==> config.mk <==
export PLATFORM = ihp-sg13g2
export DESIGN_NAME = id_stage
export DESIGN_NICKNAME = d
export VERILOG_FILES = /design/src/rtl/id_stage.sv
export SDC_FILE = /design/constraint.sdc
export NUM_CORES = 1
export LEC_CHECK = 0
export ABC_AREA = 1
export BUFFER_PORTS_ARGS = -buffer_cell sg13g2_buf_4
export CELL_PAD_IN_SITES_DETAIL_PLACEMENT = 1
export CELL_PAD_IN_SITES_GLOBAL_PLACEMENT = 1
export CORE_MARGIN = 22
export CORE_UTILIZATION = 35
export DETAILED_ROUTE_END_ITERATION = 7
export PLACE_DENSITY_LB_ADDON = 0.2
export SETUP_SLACK_MARGIN = 0.1
export SYNTH_ARGS = -nofsm -noshare
export SYNTH_HDL_FRONTEND = slang
export SYNTH_SLANG_ARGS = --single-unit
==> constraint.sdc <==
create_clock -name clk -period 3.45 [get_ports clk]
set_input_delay 0.345 -clock clk [delete_from_list [all_inputs] [get_ports clk]]
set_output_delay 0.345 -clock clk [all_outputs]
set_load 0.005 [all_outputs]
==> src/rtl/id_stage.sv <==
// Instruction-decode stage: IF/ID pipeline register, field decode, branch/jump
// resolution with redirect to fetch, and load-use hazard detection.
module id_stage #(
  parameter logic [31:0] NOP_WORD  = 32'h00000000,
  parameter logic [31:0] HALT_WORD = 32'hffffffff
) (
  input  logic        clk,
  input  logic        reset,
  input  logic [31:0] InstructionF,
  input  logic [31:0] PC4,
  input  logic        StopF,
  input  logic [31:0] RD1,
  input  logic [31:0] RD2,
  input  logic        ExMemRead,
  input  logic [4:0]  ExRt,
  output logic [1:0]  PCSource,
  output logic [31:0] PC_B,
  output logic [31:0] aD,
  output logic [31:0] PC_J,
  output logic        isLWHazard,
  output logic [31:0] InstructionD,
  output logic [31:0] PC4D,
  output logic [4:0]  Rs,
  output logic [4:0]  Rt,
  output logic [4:0]  Rd,
  output logic [31:0] ImmD,
  output logic        BubbleD,
  output logic        StopD
);

  localparam logic [5:0] OP_RTYPE = 6'b000000;
  localparam logic [5:0] OP_J     = 6'b000010;
  localparam logic [5:0] OP_JAL   = 6'b000011;
  localparam logic [5:0] OP_BEQ   = 6'b000100;
  localparam logic [5:0] OP_BNE   = 6'b000101;
  localparam logic [5:0] FN_JR    = 6'b001000;

  function automatic logic signed [31:0] sext16(input logic [15:0] v);
    return {{16{v[15]}}, v};
  endfunction

  logic [31:0]        instr_p1;
  logic [31:0]        pc4_p1;
  logic               stop_p1;
  logic [5:0]         op_p1;
  logic [5:0]         funct_p1;
  logic signed [31:0] imm_p1;
  logic               is_rtype, is_beq, is_bne, is_jump, is_jr;
  logic               rs_used, rt_used, br_taken;
  logic [1:0]         pc_src;
  logic               hazard;

  // ---- stage boundary: IF -> ID register ----
  always_ff @(posedge clk or posedge reset) begin
    if (reset) begin
      instr_p1 <= NOP_WORD;
      pc4_p1   <= 32'd0;
      stop_p1  <= 1'b0;
    end else begin
      if (StopF || InstructionF == HALT_WORD)
        stop_p1 <= 1'b1;
      if (hazard) begin
        instr_p1 <= instr_p1;
        pc4_p1   <= pc4_p1;
      end else if (pc_src != 2'b00) begin
        instr_p1 <= NOP_WORD;
        pc4_p1   <= 32'd0;
      end else begin
        instr_p1 <= InstructionF;
        pc4_p1   <= PC4;
      end
    end
  end

  // ---- ID combinational decode ----
  assign op_p1    = instr_p1[31:26];
  assign funct_p1 = instr_p1[5:0];
  assign imm_p1   = sext16(instr_p1[15:0]);

  assign is_rtype = (op_p1 == OP_RTYPE);
  assign is_beq   = (op_p1 == OP_BEQ);
  assign is_bne   = (op_p1 == OP_BNE);
  assign is_jump  = (op_p1 == OP_J) || (op_p1 == OP_JAL);
  assign is_jr    = is_rtype && (funct_p1 == FN_JR);

  // Every format except j/jal reads Rs; Rt is a source only for R-type and branches.
  assign rs_used  = !is_jump;
  assign rt_used  = is_rtype || is_beq || is_bne;
  assign hazard   = ExMemRead && (ExRt != 5'd0) &&
                    ((rs_used && ExRt == instr_p1[25:21]) ||
                     (rt_used && ExRt == instr_p1[20:16]));

  assign br_taken = (is_beq && RD1 == RD2) || (is_bne && RD1 != RD2);

  always_comb begin
    pc_src = 2'b00;
    if (!hazard && !stop_p1) begin
      if (br_taken)     pc_src = 2'b01;
      else if (is_jr)   pc_src = 2'b10;
      else if (is_jump) pc_src = 2'b11;
    end
  end

  assign PCSource     = pc_src;
  assign PC_B         = pc4_p1 + imm_p1;
  assign aD           = RD1;
  assign PC_J         = {pc4_p1[31:26], instr_p1[25:0]};
  assign isLWHazard   = hazard;
  assign BubbleD      = hazard;
  assign InstructionD = instr_p1;
  assign PC4D         = pc4_p1;
  assign Rs           = instr_p1[25:21];
  assign Rt           = instr_p1[20:16];
  assign Rd           = instr_p1[15:11];
  assign ImmD         = imm_p1;
  assign StopD        = stop_p1;

endmodule

======== Word level (Yosys, flattened, before mapping) ========
Cells that the tools add are included.
storage, ports and cells
  input port bits ......................... 137
  bits in latches ......................... 0
  RAM bits ................................ 0
  flip-flop bits (word level) ............. 65
  memory bits (read-only) ................. 0
  memories ................................ 0
cells by class
  reductions and logical operators ........ 20
  add/subtract/negate cells ............... 1
  div/mod/pow operators ................... 0
  bitwise logic cells ..................... 0
  multiply operators ...................... 0
  magnitude comparators ................... 0
  muxes and demuxes ....................... 6
  shifts and indexed selects .............. 0
  eq/ne operators ......................... 10
operator list
  cell                                            count
  2-to-1 mux 32 bit                               2
  adder 32 bit                                    1
  == test 32 bit                                  1
  == test 32 bit (second input constant)          1
  inequality test 32 bit                          1
  == test 6 x 2 -> 1 bit (second input constant)  2
  == test 6 x 3 -> 1 bit (second input constant)  2
  == test 5 bit                                   2
  logical AND 1 bit                               8
  2-to-1 mux 2 bit                                4
  == test 6 x 4 -> 1 bit (second input constant)  1
  zero test 6 bit                                 1
  logical OR 1 bit                                6
  nonzero test 5 bit                              1
  zero test 1 bit                                 3
  nonzero test 2 bit                              1

======== Longest topological paths before layout ========
Gate-level depths: netlist of the first run.
  word-level depth ........................ 11
  mapped depth ............................ 28
  depth with buffers taken out ............ 28

======== Least setup slack after synthesis of the first run ========
OpenSTA, ideal clock, no wires.
  path type ............................... register to output
  start point ............................. register instr_p1[0], in the netlist InstructionD[0]
  end point ............................... output PC_B[29]
  required time ........................... 3.105 ns
  setup slack ............................. 1.414 ns
  arrival time ............................ 1.691 ns
  stages on the path, launching flop included .. 29
  cells stage by stage .................... dfrbpq_1 -> nand2_2 -> o21ai_1 -> nand2_2 -> nand2_2 -> nand3_1 -> nand2_2 -> nand2_2 -> nand2_2 -> nand2_2 -> nand2_2 -> nand2_2 -> nand2_2 -> nand2_2 -> nand2_2 -> nand3_1 -> nand2_2 -> nand2_1 -> nand2_2 -> nand2_2 -> nand2_2 -> nand2_2 -> nand2_2 -> nand2_2 -> nand2_2 -> nand2_2 -> nand2_1 -> nand2_1 -> nand2_1
between the ends
  word-level cells in the longest chain between the ends .. 1
ends and longest elaborated chain
  item                    line  RTL
  from (decl)             42    logic [31:0] instr_p1;
  from (signal assigned)  63    instr_p1 <= instr_p1;
  from (signal assigned)  69    instr_p1 <= InstructionF;
  adder 32 bit            105   assign PC_B = pc4_p1 + imm_p1;
  to (decl)               17    output logic [31:0] PC_B,
No other way between the ends.

======== Final worst setup path of the first run ========
  start point ............................. register instr_p1[0], in the netlist InstructionD[0]
  end point ............................... output PC_B[30]
Same word-level chain as after synthesis.

==> summary.txt, run 1 <==
Outcome
  – Status: finished, violations left
  – Failing checks: fanout limit

Timing
  – Setup WS post-layout: 756 ps
  – Final slew viol count: 0
  – Worst Tran Pin Value: 270 ps
  – Minimum clock period: 2690 ps
  – Rel. slew slack: 89.2%
  – Peak Freq: 371 MHz
  – Max-fanout violation count: 1
  – Tcrit/Tclk final: 78.1%
  – Fin. Hold Viols: 0
  – Setup_tns: 0 ps
  – Clock Skew: 9.87 ps
  – RSZ-0062 raised after global routing: no
  – Final-report setup violation count: 0

Layout
  – Synth-to-layout area growth: 56.4%
  – Number of fill cells: 1825
  – Post-Layout Cell Count: 1041
  – Multi-input gate area: 0.00451 mm²
  – # diodes: 0
  – Nets: 1165
  – Share of layout cells above drive strength 1: 39.8%
  – Register area: 0.00318 mm²

Critical path
  – Cell repeated most along the worst path: nand2_2
  – Worst Setup Start Kind: flop
  – Crit-path leading delay family: simple AND/OR/NAND/NOR gates
  – Critical path data required time: 3110 ps
  – Setup Crit Path Kind: reg2out
  – CP Capture Type: output pin
  – Arrival @ worst endpoint: 2350 ps
  – Slowest CP cell: dfrbpq_1
  – Worst path bufs/invs: 1
  – Max stage delay on crit path: 260 ps
  – Crit Path Max Fanout: 7

CTS
  – Post_cts resized: 0
  – CTS root buf: buf_8
  – Cts hold-fix bufs: 0
  – Clock sink count: 65
  – Worst-Skew Late Latency: 300 ps
  – H-tree depth: 4
  – TritonCTS clock tree: built
  – Setup repair bufs after CTS: 0
  – CTS buffer count: 17
  – CTS clk-pin slew, worst paths: 30 ps
  – Maximum root-to-sink buffer count: 2

Power and ir drop
  – PwrDens: 190 mW/mm²
  – Peak VDD IR: 4720 µV
  – Logic pwr share: 23.9%
  – Flop pwr share: 39.7%
  – Psw: 0.615 mW
  – Post-route total power: 2.75 mW
  – Lkg Pwr: 737 nW
  – Switch share: 22.4%
  – P_int: 2.13 mW
  – Clock power share: 36.4%

Routing
  – Via density: 5.19
  – Avg WL per Cell: 31.5 µm
  – Antenna Nets Post-Route: 0
  – DR vias: 5402
  – Detailed Route WL: 32800 µm
  – TritonRoute pass-1 iters: 4
  – Initial DRC count: 217
  – DRC violations left: 0

Yosys
  – Syn_nets: 887
  – Number of synthesized register bits: 65
  – Synth top area share: 34.4%
  – Register area share after synthesis: 34.4%
  – Synth Instances: 750
  – Synth Warn #: 1
  – Synth area leader: dfrbpq_1
  – Area contributors post-synth: dfrbpq_1 (34%), buf_1 (11%), o21ai_1 (8.2%), nand3_1 (8.0%), xnor2_1 (6.6%)
  – Mapped Area: 0.00925 mm²
  – Cell variety after synth: 27
  – Mean Syn Cell Area: 12.3 µm²

Flow run
  – Number of max-cap violations: 0

Place
  – DP Cell Count: 1009
  – RD Place Congestion: 0.674
  – Dpl ws: 1020 ps
  – Post-DP HPWL: 29000 µm
  – Port Buffers: 348

Floorplanning
  – Tap cell count: 0
  – I/O Pins: 349
  – Rows: 42
  – Die Height: 207 µm
  – CORE AREA: 0.0258 mm²
  – Initial Util: 35.9%
  – Die Width: 207 µm
  – Die ar.: 0.0427 mm²

Global route
  – GR Overflow Total: 0
  – Antenna violations before repair: 0
  – Vias in the first global route: 5951
  – First-pass GRT wire length: 47100 µm
  – GRT Resource Usage Total: 10.1%
  – Largest net degree at the start of global routing: 17

Worst hold path
  – Worst min path class: in2reg
==> flip-flops by register name, summed over array words and instances (netlist names) <==
name          flops
InstructionD     32
PC4D             32
StopD             1
==> kinds of logic (layout without fill, tap and decap cells) <==
kind of cell	after synthesis	after routing	synth area share [%]
and+or+nand+nor	266	266	25.7
xor gates and xnor gates	83	83	13.0
AOI/OAI and AO/OA	101	101	10.1
buffers and inverters	235	526	16.8
DFF	65	65	34.4
==> per-stage QoR <==
stage / utilization [%] / hold slack [ps] / area [µm²]
final: 56.2 / 217 / 14500
after global routing: 56.2 / 184 / 14500
after CTS: 56.2 / 201 / 14500
after detailed placement: 53.0 / 317 / 13600
after global placement: 53.0 / 313 / 13600
after floorplan: - / 294 / 9250
==> routing by layer <==
layer	wire [µm]	vias up	track usage, %
Metal1	-	2926	-
Metal2	18800	2437	26.4
Metal3	13700	37	15.3
Metal4	353	2	0
Metal5	1	-	0
==> final cells by class <==
class | count | area share (%)
clock buffer | 17 | 5.18
multi-input combinational | 450 | 31.2
sequential | 65 | 22.0
inverter | 99 | 3.79
timing repair buffer | 395 | 37.3
clock inverter | 15 | 0.564
==> synthesized netlist by cell type (all sizes together) <==
master and instances:
a21oi 13, nor2 38, nand2 99, and4 2
nor3 8, inv 99, xor2 41, xnor2 42
nand2b 6, a22oi 1, nand3 82, nor2b 11
a221oi 1, buf 136, nor4 6, dfrbpq 65
a21o 2, nand4 13, o21ai 84, nand3b 1
==> placed cells by master (no fill, tap or decap) <==
cell type	instances
a21o_1	2
a21oi_1	13
a221oi_1	1
a22oi_1	1
and4_1	2
buf_1	46
buf_16	16
buf_2	1
buf_4	348
buf_8	1
dfrbpq_1	65
inv_1	111
inv_2	2
inv_4	1
nand2_1	59
nand2_2	40
nand2b_1	5
nand2b_2	1
nand3_1	82
nand3b_1	1
nand4_1	13
nor2_1	34
nor2_2	4
nor2b_1	11
nor3_1	8
nor4_1	6
o21ai_1	84
xnor2_1	42
xor2_1	41
==> power groups by stage <==
stage               clock network [mW]  logic [mW]  registers (mW)
floorplan                            0       0.271            1.09
global placement                     0       0.656            1.10
detailed placement                   0       0.665            1.10
CTS                               1.02       0.670            1.09
global route                      1.05       0.716            1.10
finish                            1.00       0.657            1.09
==> final timing paths <==
path                                       start               end  slack [ps]  depth (start not counted)
worst min register to register  InstructionD[30]  InstructionD[30]         320                          2
worst max register to register  InstructionD[31]  InstructionD[12]        1400                         13
min in group asynchronous                  reset  InstructionD[21]         490                          3
worst max-delay path             InstructionD[0]          PC_B[30]         760                         26
worst min-delay path                     PC4[13]          PC4D[13]         220                          3
max in group asynchronous                  reset          PC4D[22]        2400                          5
==> worst register-to-register path, delay by kind of cell, from the launching register on <==
family                 cells  stage delay, ps
flip-flops                 1             210
AND/OR/NAND/NOR            6             650
AO/OA/AOI/OAI              2             190
buffers and inverters      5             870
No activity file was read; power rests on OpenSTA's default activity.
==> run 2, diff against run 1 <==
CORE_UTILIZATION = 29   (was 35)
clock period = 2.4 ns   (was 3.45 ns; I/O delays follow)
==> run 2 against run 1 <==
  * The run ends with fanout limit, setup timing unresolved
  * Largest cell class unchanged
  * Critical path depth stayed put
  * Total power up 49%
  * Final cell count grew 10%
  * Critical endpoint is now PC_B[2]
  * Critical path type unchanged
  * Setup slack worse by 1200 ps
  * Via count increased by 8.7%
==> summary.txt, run 2 (synthesis gave the netlist of run 1 again) <==
Outcome
  – Status: finished, violations left
  – Failing checks: fanout limit, setup timing

Flow run
  – Number of max-cap violations: 0 (unchanged)

Place
  – Dpl ws: 124 ps (-901 ps)
  – RD Place Congestion: 0.654 (-2.9%)
  – Post-DP HPWL: 29300 µm (+0.90%)
  – Port Buffers: 348 (unchanged)

Timing
  – Tcrit/Tclk final: 117%
  – Setup WS post-layout: -406 ps (-1160 ps)
  – Final-report setup violation count: 16 (+16)
  – RSZ-0062 raised after global routing: yes
  – Fin. Hold Viols: 0 (unchanged)
  – Minimum clock period: 2810 ps
  – Worst Tran Pin Value: 254 ps (-16.1 ps)
  – Hold slack: 110 ps (-106 ps)
  – Clock Skew: 4.80 ps (-5.07 ps)
  – Peak Freq: 356 MHz
  – Max-fanout violation count: 1 (unchanged)
  – Rel. slew slack: 89.9% (+0.64 points)
  – Final slew viol count: 0 (unchanged)

Power and ir drop
  – Lkg Pwr: 1040 nW (+42%)
  – Peak VDD IR: 7600 µV (+61%)
  – Switch share: 22.9% (+0.52 points)
  – Flop pwr share: 38.2% (-1.5 points)
  – P_int: 3.16 mW (+48%)
  – Clock power share: 35.1% (-1.3 points)
  – Post-route total power: 4.10 mW (+49%)
  – PwrDens: 266 mW/mm² (+40%)
  – Psw: 0.939 mW (+53%)
  – Logic pwr share: 26.7% (+2.8 points)

Routing
  – Metal2 WL: 19600 µm (+4.4%)
  – Avg WL per Cell: 30.9 µm (-2.0%)
  – Detailed Route WL: 35400 µm (+7.8%)
  – Top Metal Used: Metal4
  – Metal3 WL: 15000 µm (+10%)
  – DRC violations left: 0 (unchanged)
  – DR vias: 5873 (+8.7%)
  – TritonRoute pass-1 iters: 4 (unchanged)
  – Antenna Nets Post-Route: 0 (unchanged)
  – Via density: 5.13 (-1.2%)
  – Initial DRC count: 253 (+17%)
  – Detail Route Metal4 WL: 736 µm (+110%)

Critical path
  – Arrival @ worst endpoint: 2570 ps (+220 ps)
  – Critical path data required time: 2160 ps (-950 ps)
  – Setup Crit Path Kind: reg2out
  – CP Capture Type: output pin
  – Slowest CP cell: dfrbpq_2
  – Crit Path Max Fanout: 3 (-4)
  – Reg2reg setup slack: 460 ps (-940 ps)
  – Worst Setup Start Kind: flop
  – Cell repeated most along the worst path: buf_2
  – Max stage delay on crit path: 210 ps (-50 ps)

Layout
  – Share of layout cells above drive strength 1: 41.2% (+1.5 points)
  – Most common cell after layout, fill and taps aside: buf_4
  – Most frequent cells in the layout: buf_4 (346), buf_1 (112), inv_1 (110)
  – Synth-to-layout area growth: 66.6%
  – Nets: 1269 (+8.9%)
  – Number of fill cells: 2279 (+25%)
  – # diodes: 0 (unchanged)

Floorplanning
  – Rows: 47 (+12%)
  – Tap cell count: 0 (unchanged)
  – Die ar.: 0.0496 mm² (+16%)
  – Initial Util: 29.2% (-6.7 points)
  – Die Width: 223 µm (+7.8%)
  – Die Height: 223 µm (+7.8%)
  – I/O Pins: 349 (unchanged)
  – CORE AREA: 0.0316 mm² (+23%)

Global route
  – GRT Resource Usage Total: 9.38% (-0.72 points)
  – Largest net degree at the start of global routing: 17 (unchanged)
  – First-pass GRT wire length: 50200 µm (+6.7%)
  – Vias in the first global route: 6510 (+9.4%)
  – Antenna violations before repair: 0 (unchanged)
  – GR Overflow Total: 0 (unchanged)

Worst hold path
  – Worst min path class: in2reg

CTS
  – CTS clk-pin slew, worst paths: 30 ps (about the same)
  – Cts hold-fix bufs: 0 (unchanged)
  – Clock sink count: 65 (unchanged)
  – Worst-Skew Late Latency: 300 ps (about the same)
  – CTS root buf: buf_8
  – TritonCTS clock tree: built
  – CTS buffer count: 17 (unchanged)
  – H-tree depth: 4 (unchanged)
  – Maximum root-to-sink buffer count: 2 (unchanged)
==> run 2: cell types whose count changed in the layout (fill, tap and decap cells not counted), moves of 2 or more <==
cell	previous run	this run
buf_1	46	112
buf_2	1	36
nand2_1	59	49
nand2_2	40	50
dfrbpq_1	65	58
dfrbpq_2	0	7
buf_8	1	6
buf_4	348	346
==> run 2: path summary, 6_finish.rpt <==
kind                                        from                to  cells past startpoint
worst max-delay path             InstructionD[1]           PC_B[2]                     26
worst min-delay path                     PC4[15]          PC4D[15]                      3
worst max register to register  InstructionD[31]  InstructionD[27]                     14
worst min register to register  InstructionD[30]  InstructionD[30]                      2
max in group asynchronous                  reset          PC4D[20]                      4
min in group asynchronous                  reset   InstructionD[8]                      2
==> run 2: critical path: cells and delay by family, from the launching register on <==
kind                      cells  cell delay (ps)
xor gates and xnor gates      1              140
buffers and inverters        23             1730
AOI/OAI and AO/OA             1              150
and+or+nand+nor               1               50
DFF                           1              210
==> run 2: metal layers <==
metal,GRT usage [%],up-vias
Metal5,0,-
Metal4,0.527,0
Metal3,14.5,74
Metal2,23.6,2672
Metal1,-,3127
==> run 2: timing repair <==
item | 4_1_cts | 5_1_grt
resized for setup | 17 | 45
setup buffers | 90 | 12
endpoints found under the setup margin | 12 | 20
pin swaps | 8 | 7
==> run 2: power by group through the flow <==
| stage | clock, mW | sequential, mW | combinational (mW) |
|---|---|---|---|
| after floorplan | 0 | 1.56 | 0.390 |
| after global placement | 0 | 1.57 | 0.953 |
| after detailed placement | 0 | 1.58 | 0.960 |
| after CTS | 1.47 | 1.57 | 1.05 |
| after global routing | 1.51 | 1.58 | 1.19 |
| final | 1.44 | 1.57 | 1.09 |
==> run 2: final cells by class <==
class | instances | area (µm²) | area share, %
clock buffer | 17 | 749 | 4.86
multi-input combinational | 450 | 4560 | 29.6
clock inverter | 15 | 81.6 | 0.530
inverter | 99 | 550 | 3.57
sequential | 65 | 3200 | 20.7
timing repair buffer | 499 | 6280 | 40.7
==> run 2: through the flow <==
step / area [µm²] / setup TNS, ps / utilization [%] / cells
after global placement: 13700 / 0 / 43.2 / 1011
after CTS: 15200 / -439 / 48.0 / 1133
final: 15400 / -2530 / 48.7 / 1145
after global routing: 15400 / -6320 / 48.7 / 1145
after detailed placement: 13700 / 0 / 43.2 / 1011
after floorplan: 9250 / 0 / - / 750
==> run 3, diff against run 2 <==
MAX_ROUTING_LAYER = Metal4   (was not set)
clock period = 2.52 ns   (was 2.4 ns; I/O delays follow)
==> run 3 against run 2 <==
  * The run still ends with fanout limit, setup timing unresolved
  * Total power decreased by 4.4%
  * Flip-flop and latch count unchanged
  * Routed wire length increased by 0.65%
  * Non-clock buffer count decreased by 13
  * Count of clock-buffer cells in the layout unchanged
  * Via count decreased by 0.68%
  * Setup slack improved by 220 ps
==> summary.txt, run 3 (synthesis gave the netlist of run 1 again) <==
Place
  – Cell area after placement: 0.0137 mm² (+0.17%)
  – Port Buffers: 348 (unchanged)
  – Post-DP HPWL: 29500 µm (+0.71%)
  – Dpl ws: 248 ps (+124 ps)
  – RD Place Congestion: 0.829 (+27%)

Layout
  – Nets: 1256 (-1.0%)
  – # diodes: 0 (unchanged)
  – Share of layout cells above drive strength 1: 42.5% (+1.3 points)
  – Synth-to-layout area growth: 65.9%
  – Fin util: 48.5% (-0.21 points)
  – Most frequent cells in the layout: buf_4 (346), inv_1 (110), buf_1 (89)
  – Most common cell after layout, fill and taps aside: buf_4
  – Finished layout cell area: 0.0153 mm² (-0.44%)

Timing
  – Max-fanout violation count: 1 (unchanged)
  – Final slew viol count: 0 (unchanged)
  – Final-report setup violation count: 9 (-7)
  – Fin. Hold Viols: 0 (unchanged)
  – Tcrit/Tclk final: 107%
  – Clock Skew: 2.93 ps (-1.87 ps)
  – Rel. slew slack: 87.1% (-2.7 points)
  – Setup WS post-layout: -184 ps (+221 ps)
  – Minimum clock period: 2700 ps
  – Peak Freq: 370 MHz
  – RSZ-0062 raised after global routing: yes
  – Worst Tran Pin Value: 322 ps (+68.6 ps)

Floorplanning
  – Rows: 47 (unchanged)
  – CORE AREA: 0.0316 mm² (unchanged)
  – Die Width: 223 µm (unchanged)
  – Initial Util: 29.2% (unchanged)
  – Tap cell count: 0 (unchanged)
  – I/O Pins: 349 (unchanged)
  – Die Height: 223 µm (unchanged)
  – Die ar.: 0.0496 mm² (unchanged)

Global route
  – GR Overflow Total: 0 (unchanged)
  – GRT Resource Usage Total: 13.0% (+3.6 points)
  – First-pass GRT wire length: 50000 µm (-0.43%)
  – Largest net degree at the start of global routing: 17 (unchanged)
  – Antenna violations before repair: 0 (unchanged)
  – Vias in the first global route: 6490 (-0.31%)

CTS
  – Maximum root-to-sink buffer count: 2 (unchanged)
  – TritonCTS clock tree: built
  – H-tree depth: 4 (unchanged)
  – Cts hold-fix bufs: 0 (unchanged)
  – CTS clk-pin slew, worst paths: 30 ps (about the same)
  – Worst-Skew Late Latency: 290 ps (about the same)
  – CTS root buf: buf_8
  – Clock sink count: 65 (unchanged)
  – CTS buffer count: 17 (unchanged)

Critical path
  – Critical path data required time: 2270 ps (+110 ps)
  – Setup Crit Path Kind: reg2out
  – CP Capture Type: output pin
  – Arrival @ worst endpoint: 2450 ps (-120 ps)
  – Crit Path Max Fanout: 2 (-1)
  – Worst Setup Start Kind: flop
  – Reg2reg path depth: 14 (unchanged)

Routing
  – Avg WL per Cell: 31.5 µm (+1.8%)
  – Via density: 5.15 (+0.46%)
  – Detail Route Metal4 WL: 672 µm (-8.7%)
  – Metal3 WL: 15300 µm (+1.5%)
  – DR vias: 5833 (-0.68%)
  – Detailed Route WL: 35600 µm (+0.65%)
  – TritonRoute pass-1 iters: 4 (unchanged)
  – Metal2 WL: 19700 µm (+0.35%)
  – Initial DRC count: 261 (+3.2%)
  – Antenna Nets Post-Route: 0 (unchanged)
  – DRC violations left: 0 (unchanged)

Power and ir drop
  – PwrDens: 255 mW/mm² (-4.0%)
  – Lkg Pwr: 1050 nW (+0.57%)
  – Peak VDD IR: 8030 µV (+5.7%)

Worst hold path
  – Hold Path Depth: 3 (unchanged)
  – Worst min path class: in2reg

Outcome
  – Failing checks: fanout limit, setup timing
  – Status: finished, violations left

Flow run
  – Number of max-cap violations: 0 (unchanged)
==> run 3: cell count changes in the layout (fill, tap and decap cells not counted), sizes merged <==
cell  delta
buf     -13
==> run 3: what timing repair did <==
action	in CTS	in global routing
gates cloned	0	0
pin swaps	5	8
setup buffers	73	13
setup endpoints to repair	9	18
gates resized for setup	9	62
==> run 3: area by class of cell <==
class | count | area, µm²
fill | 2282 | 16300
timing repair buffer | 486 | 6220
inverter | 99 | 550
sequential | 65 | 3200
multi-input combinational | 450 | 4550
clock buffer | 17 | 749
clock inverter | 15 | 81.6
==> run 3: metrics by stage <==
stage / instances / hold WS (ps) / setup TNS, ps / total power [mW]
6_report: 1132 / 124 / -483 / 3.92
5_1_grt: 1132 / 106 / -2780 / 4.09
4_1_cts: 1119 / 105 / 0 / 3.88
3_5_place_dp: 1014 / 321 / 0 / 2.42
3_3_place_gp: 1014 / 307 / 0 / 2.41
2_1_floorplan: 750 / 294 / 0 / 1.86
==> run 3: critical path: stages, from the launching register on <==
cell and delay [ps]:
dfrbpq_2 190, nand2_2 60, o21ai_1 150, nand2_2 70, nand2_2 40, nand3_1 100
nand2_2 70, nand2_2 70, nand2b_2 70, nand3_1 100, nand2_2 70, buf_1 80
buf_1 60, buf_2 70, buf_2 70, buf_2 70, buf_2 60, buf_2 60
buf_2 60, buf_2 60, buf_1 60, buf_2 80, buf_2 70, buf_2 70
xor2_1 160, buf_4 140
==> run 3: worst paths after layout <==
kind | from | end | slack, ps
setup / recovery | InstructionD[0] | PC_B[10] | -180
hold / removal | PC4[6] | PC4D[6] | 120
setup reg to reg | InstructionD[31] | PC4D[12] | 470
hold reg to reg | StopD | StopD | 320
max in group asynchronous | reset | PC4D[21] | 1570
min in group asynchronous | reset | PC4D[6] | 280
==> run 3: report_power, final <==
group	internal (mW)	total, mW	switching [mW]
Clock	0.966	1.37	0.407
Combinational	0.616	1.05	0.439
Sequential	1.43	1.49	0.0575
Total	3.02	3.92	0.904
==> run 3: layer usage <==
| metal | GRT usage, % | share of wire, % |
|---|---|---|
| Metal2 | 23.2 | 55 |
| Metal3 | 14.6 | 43 |
| Metal4 | 0.617 | 1.9 |
| Metal5 | - | 0 |
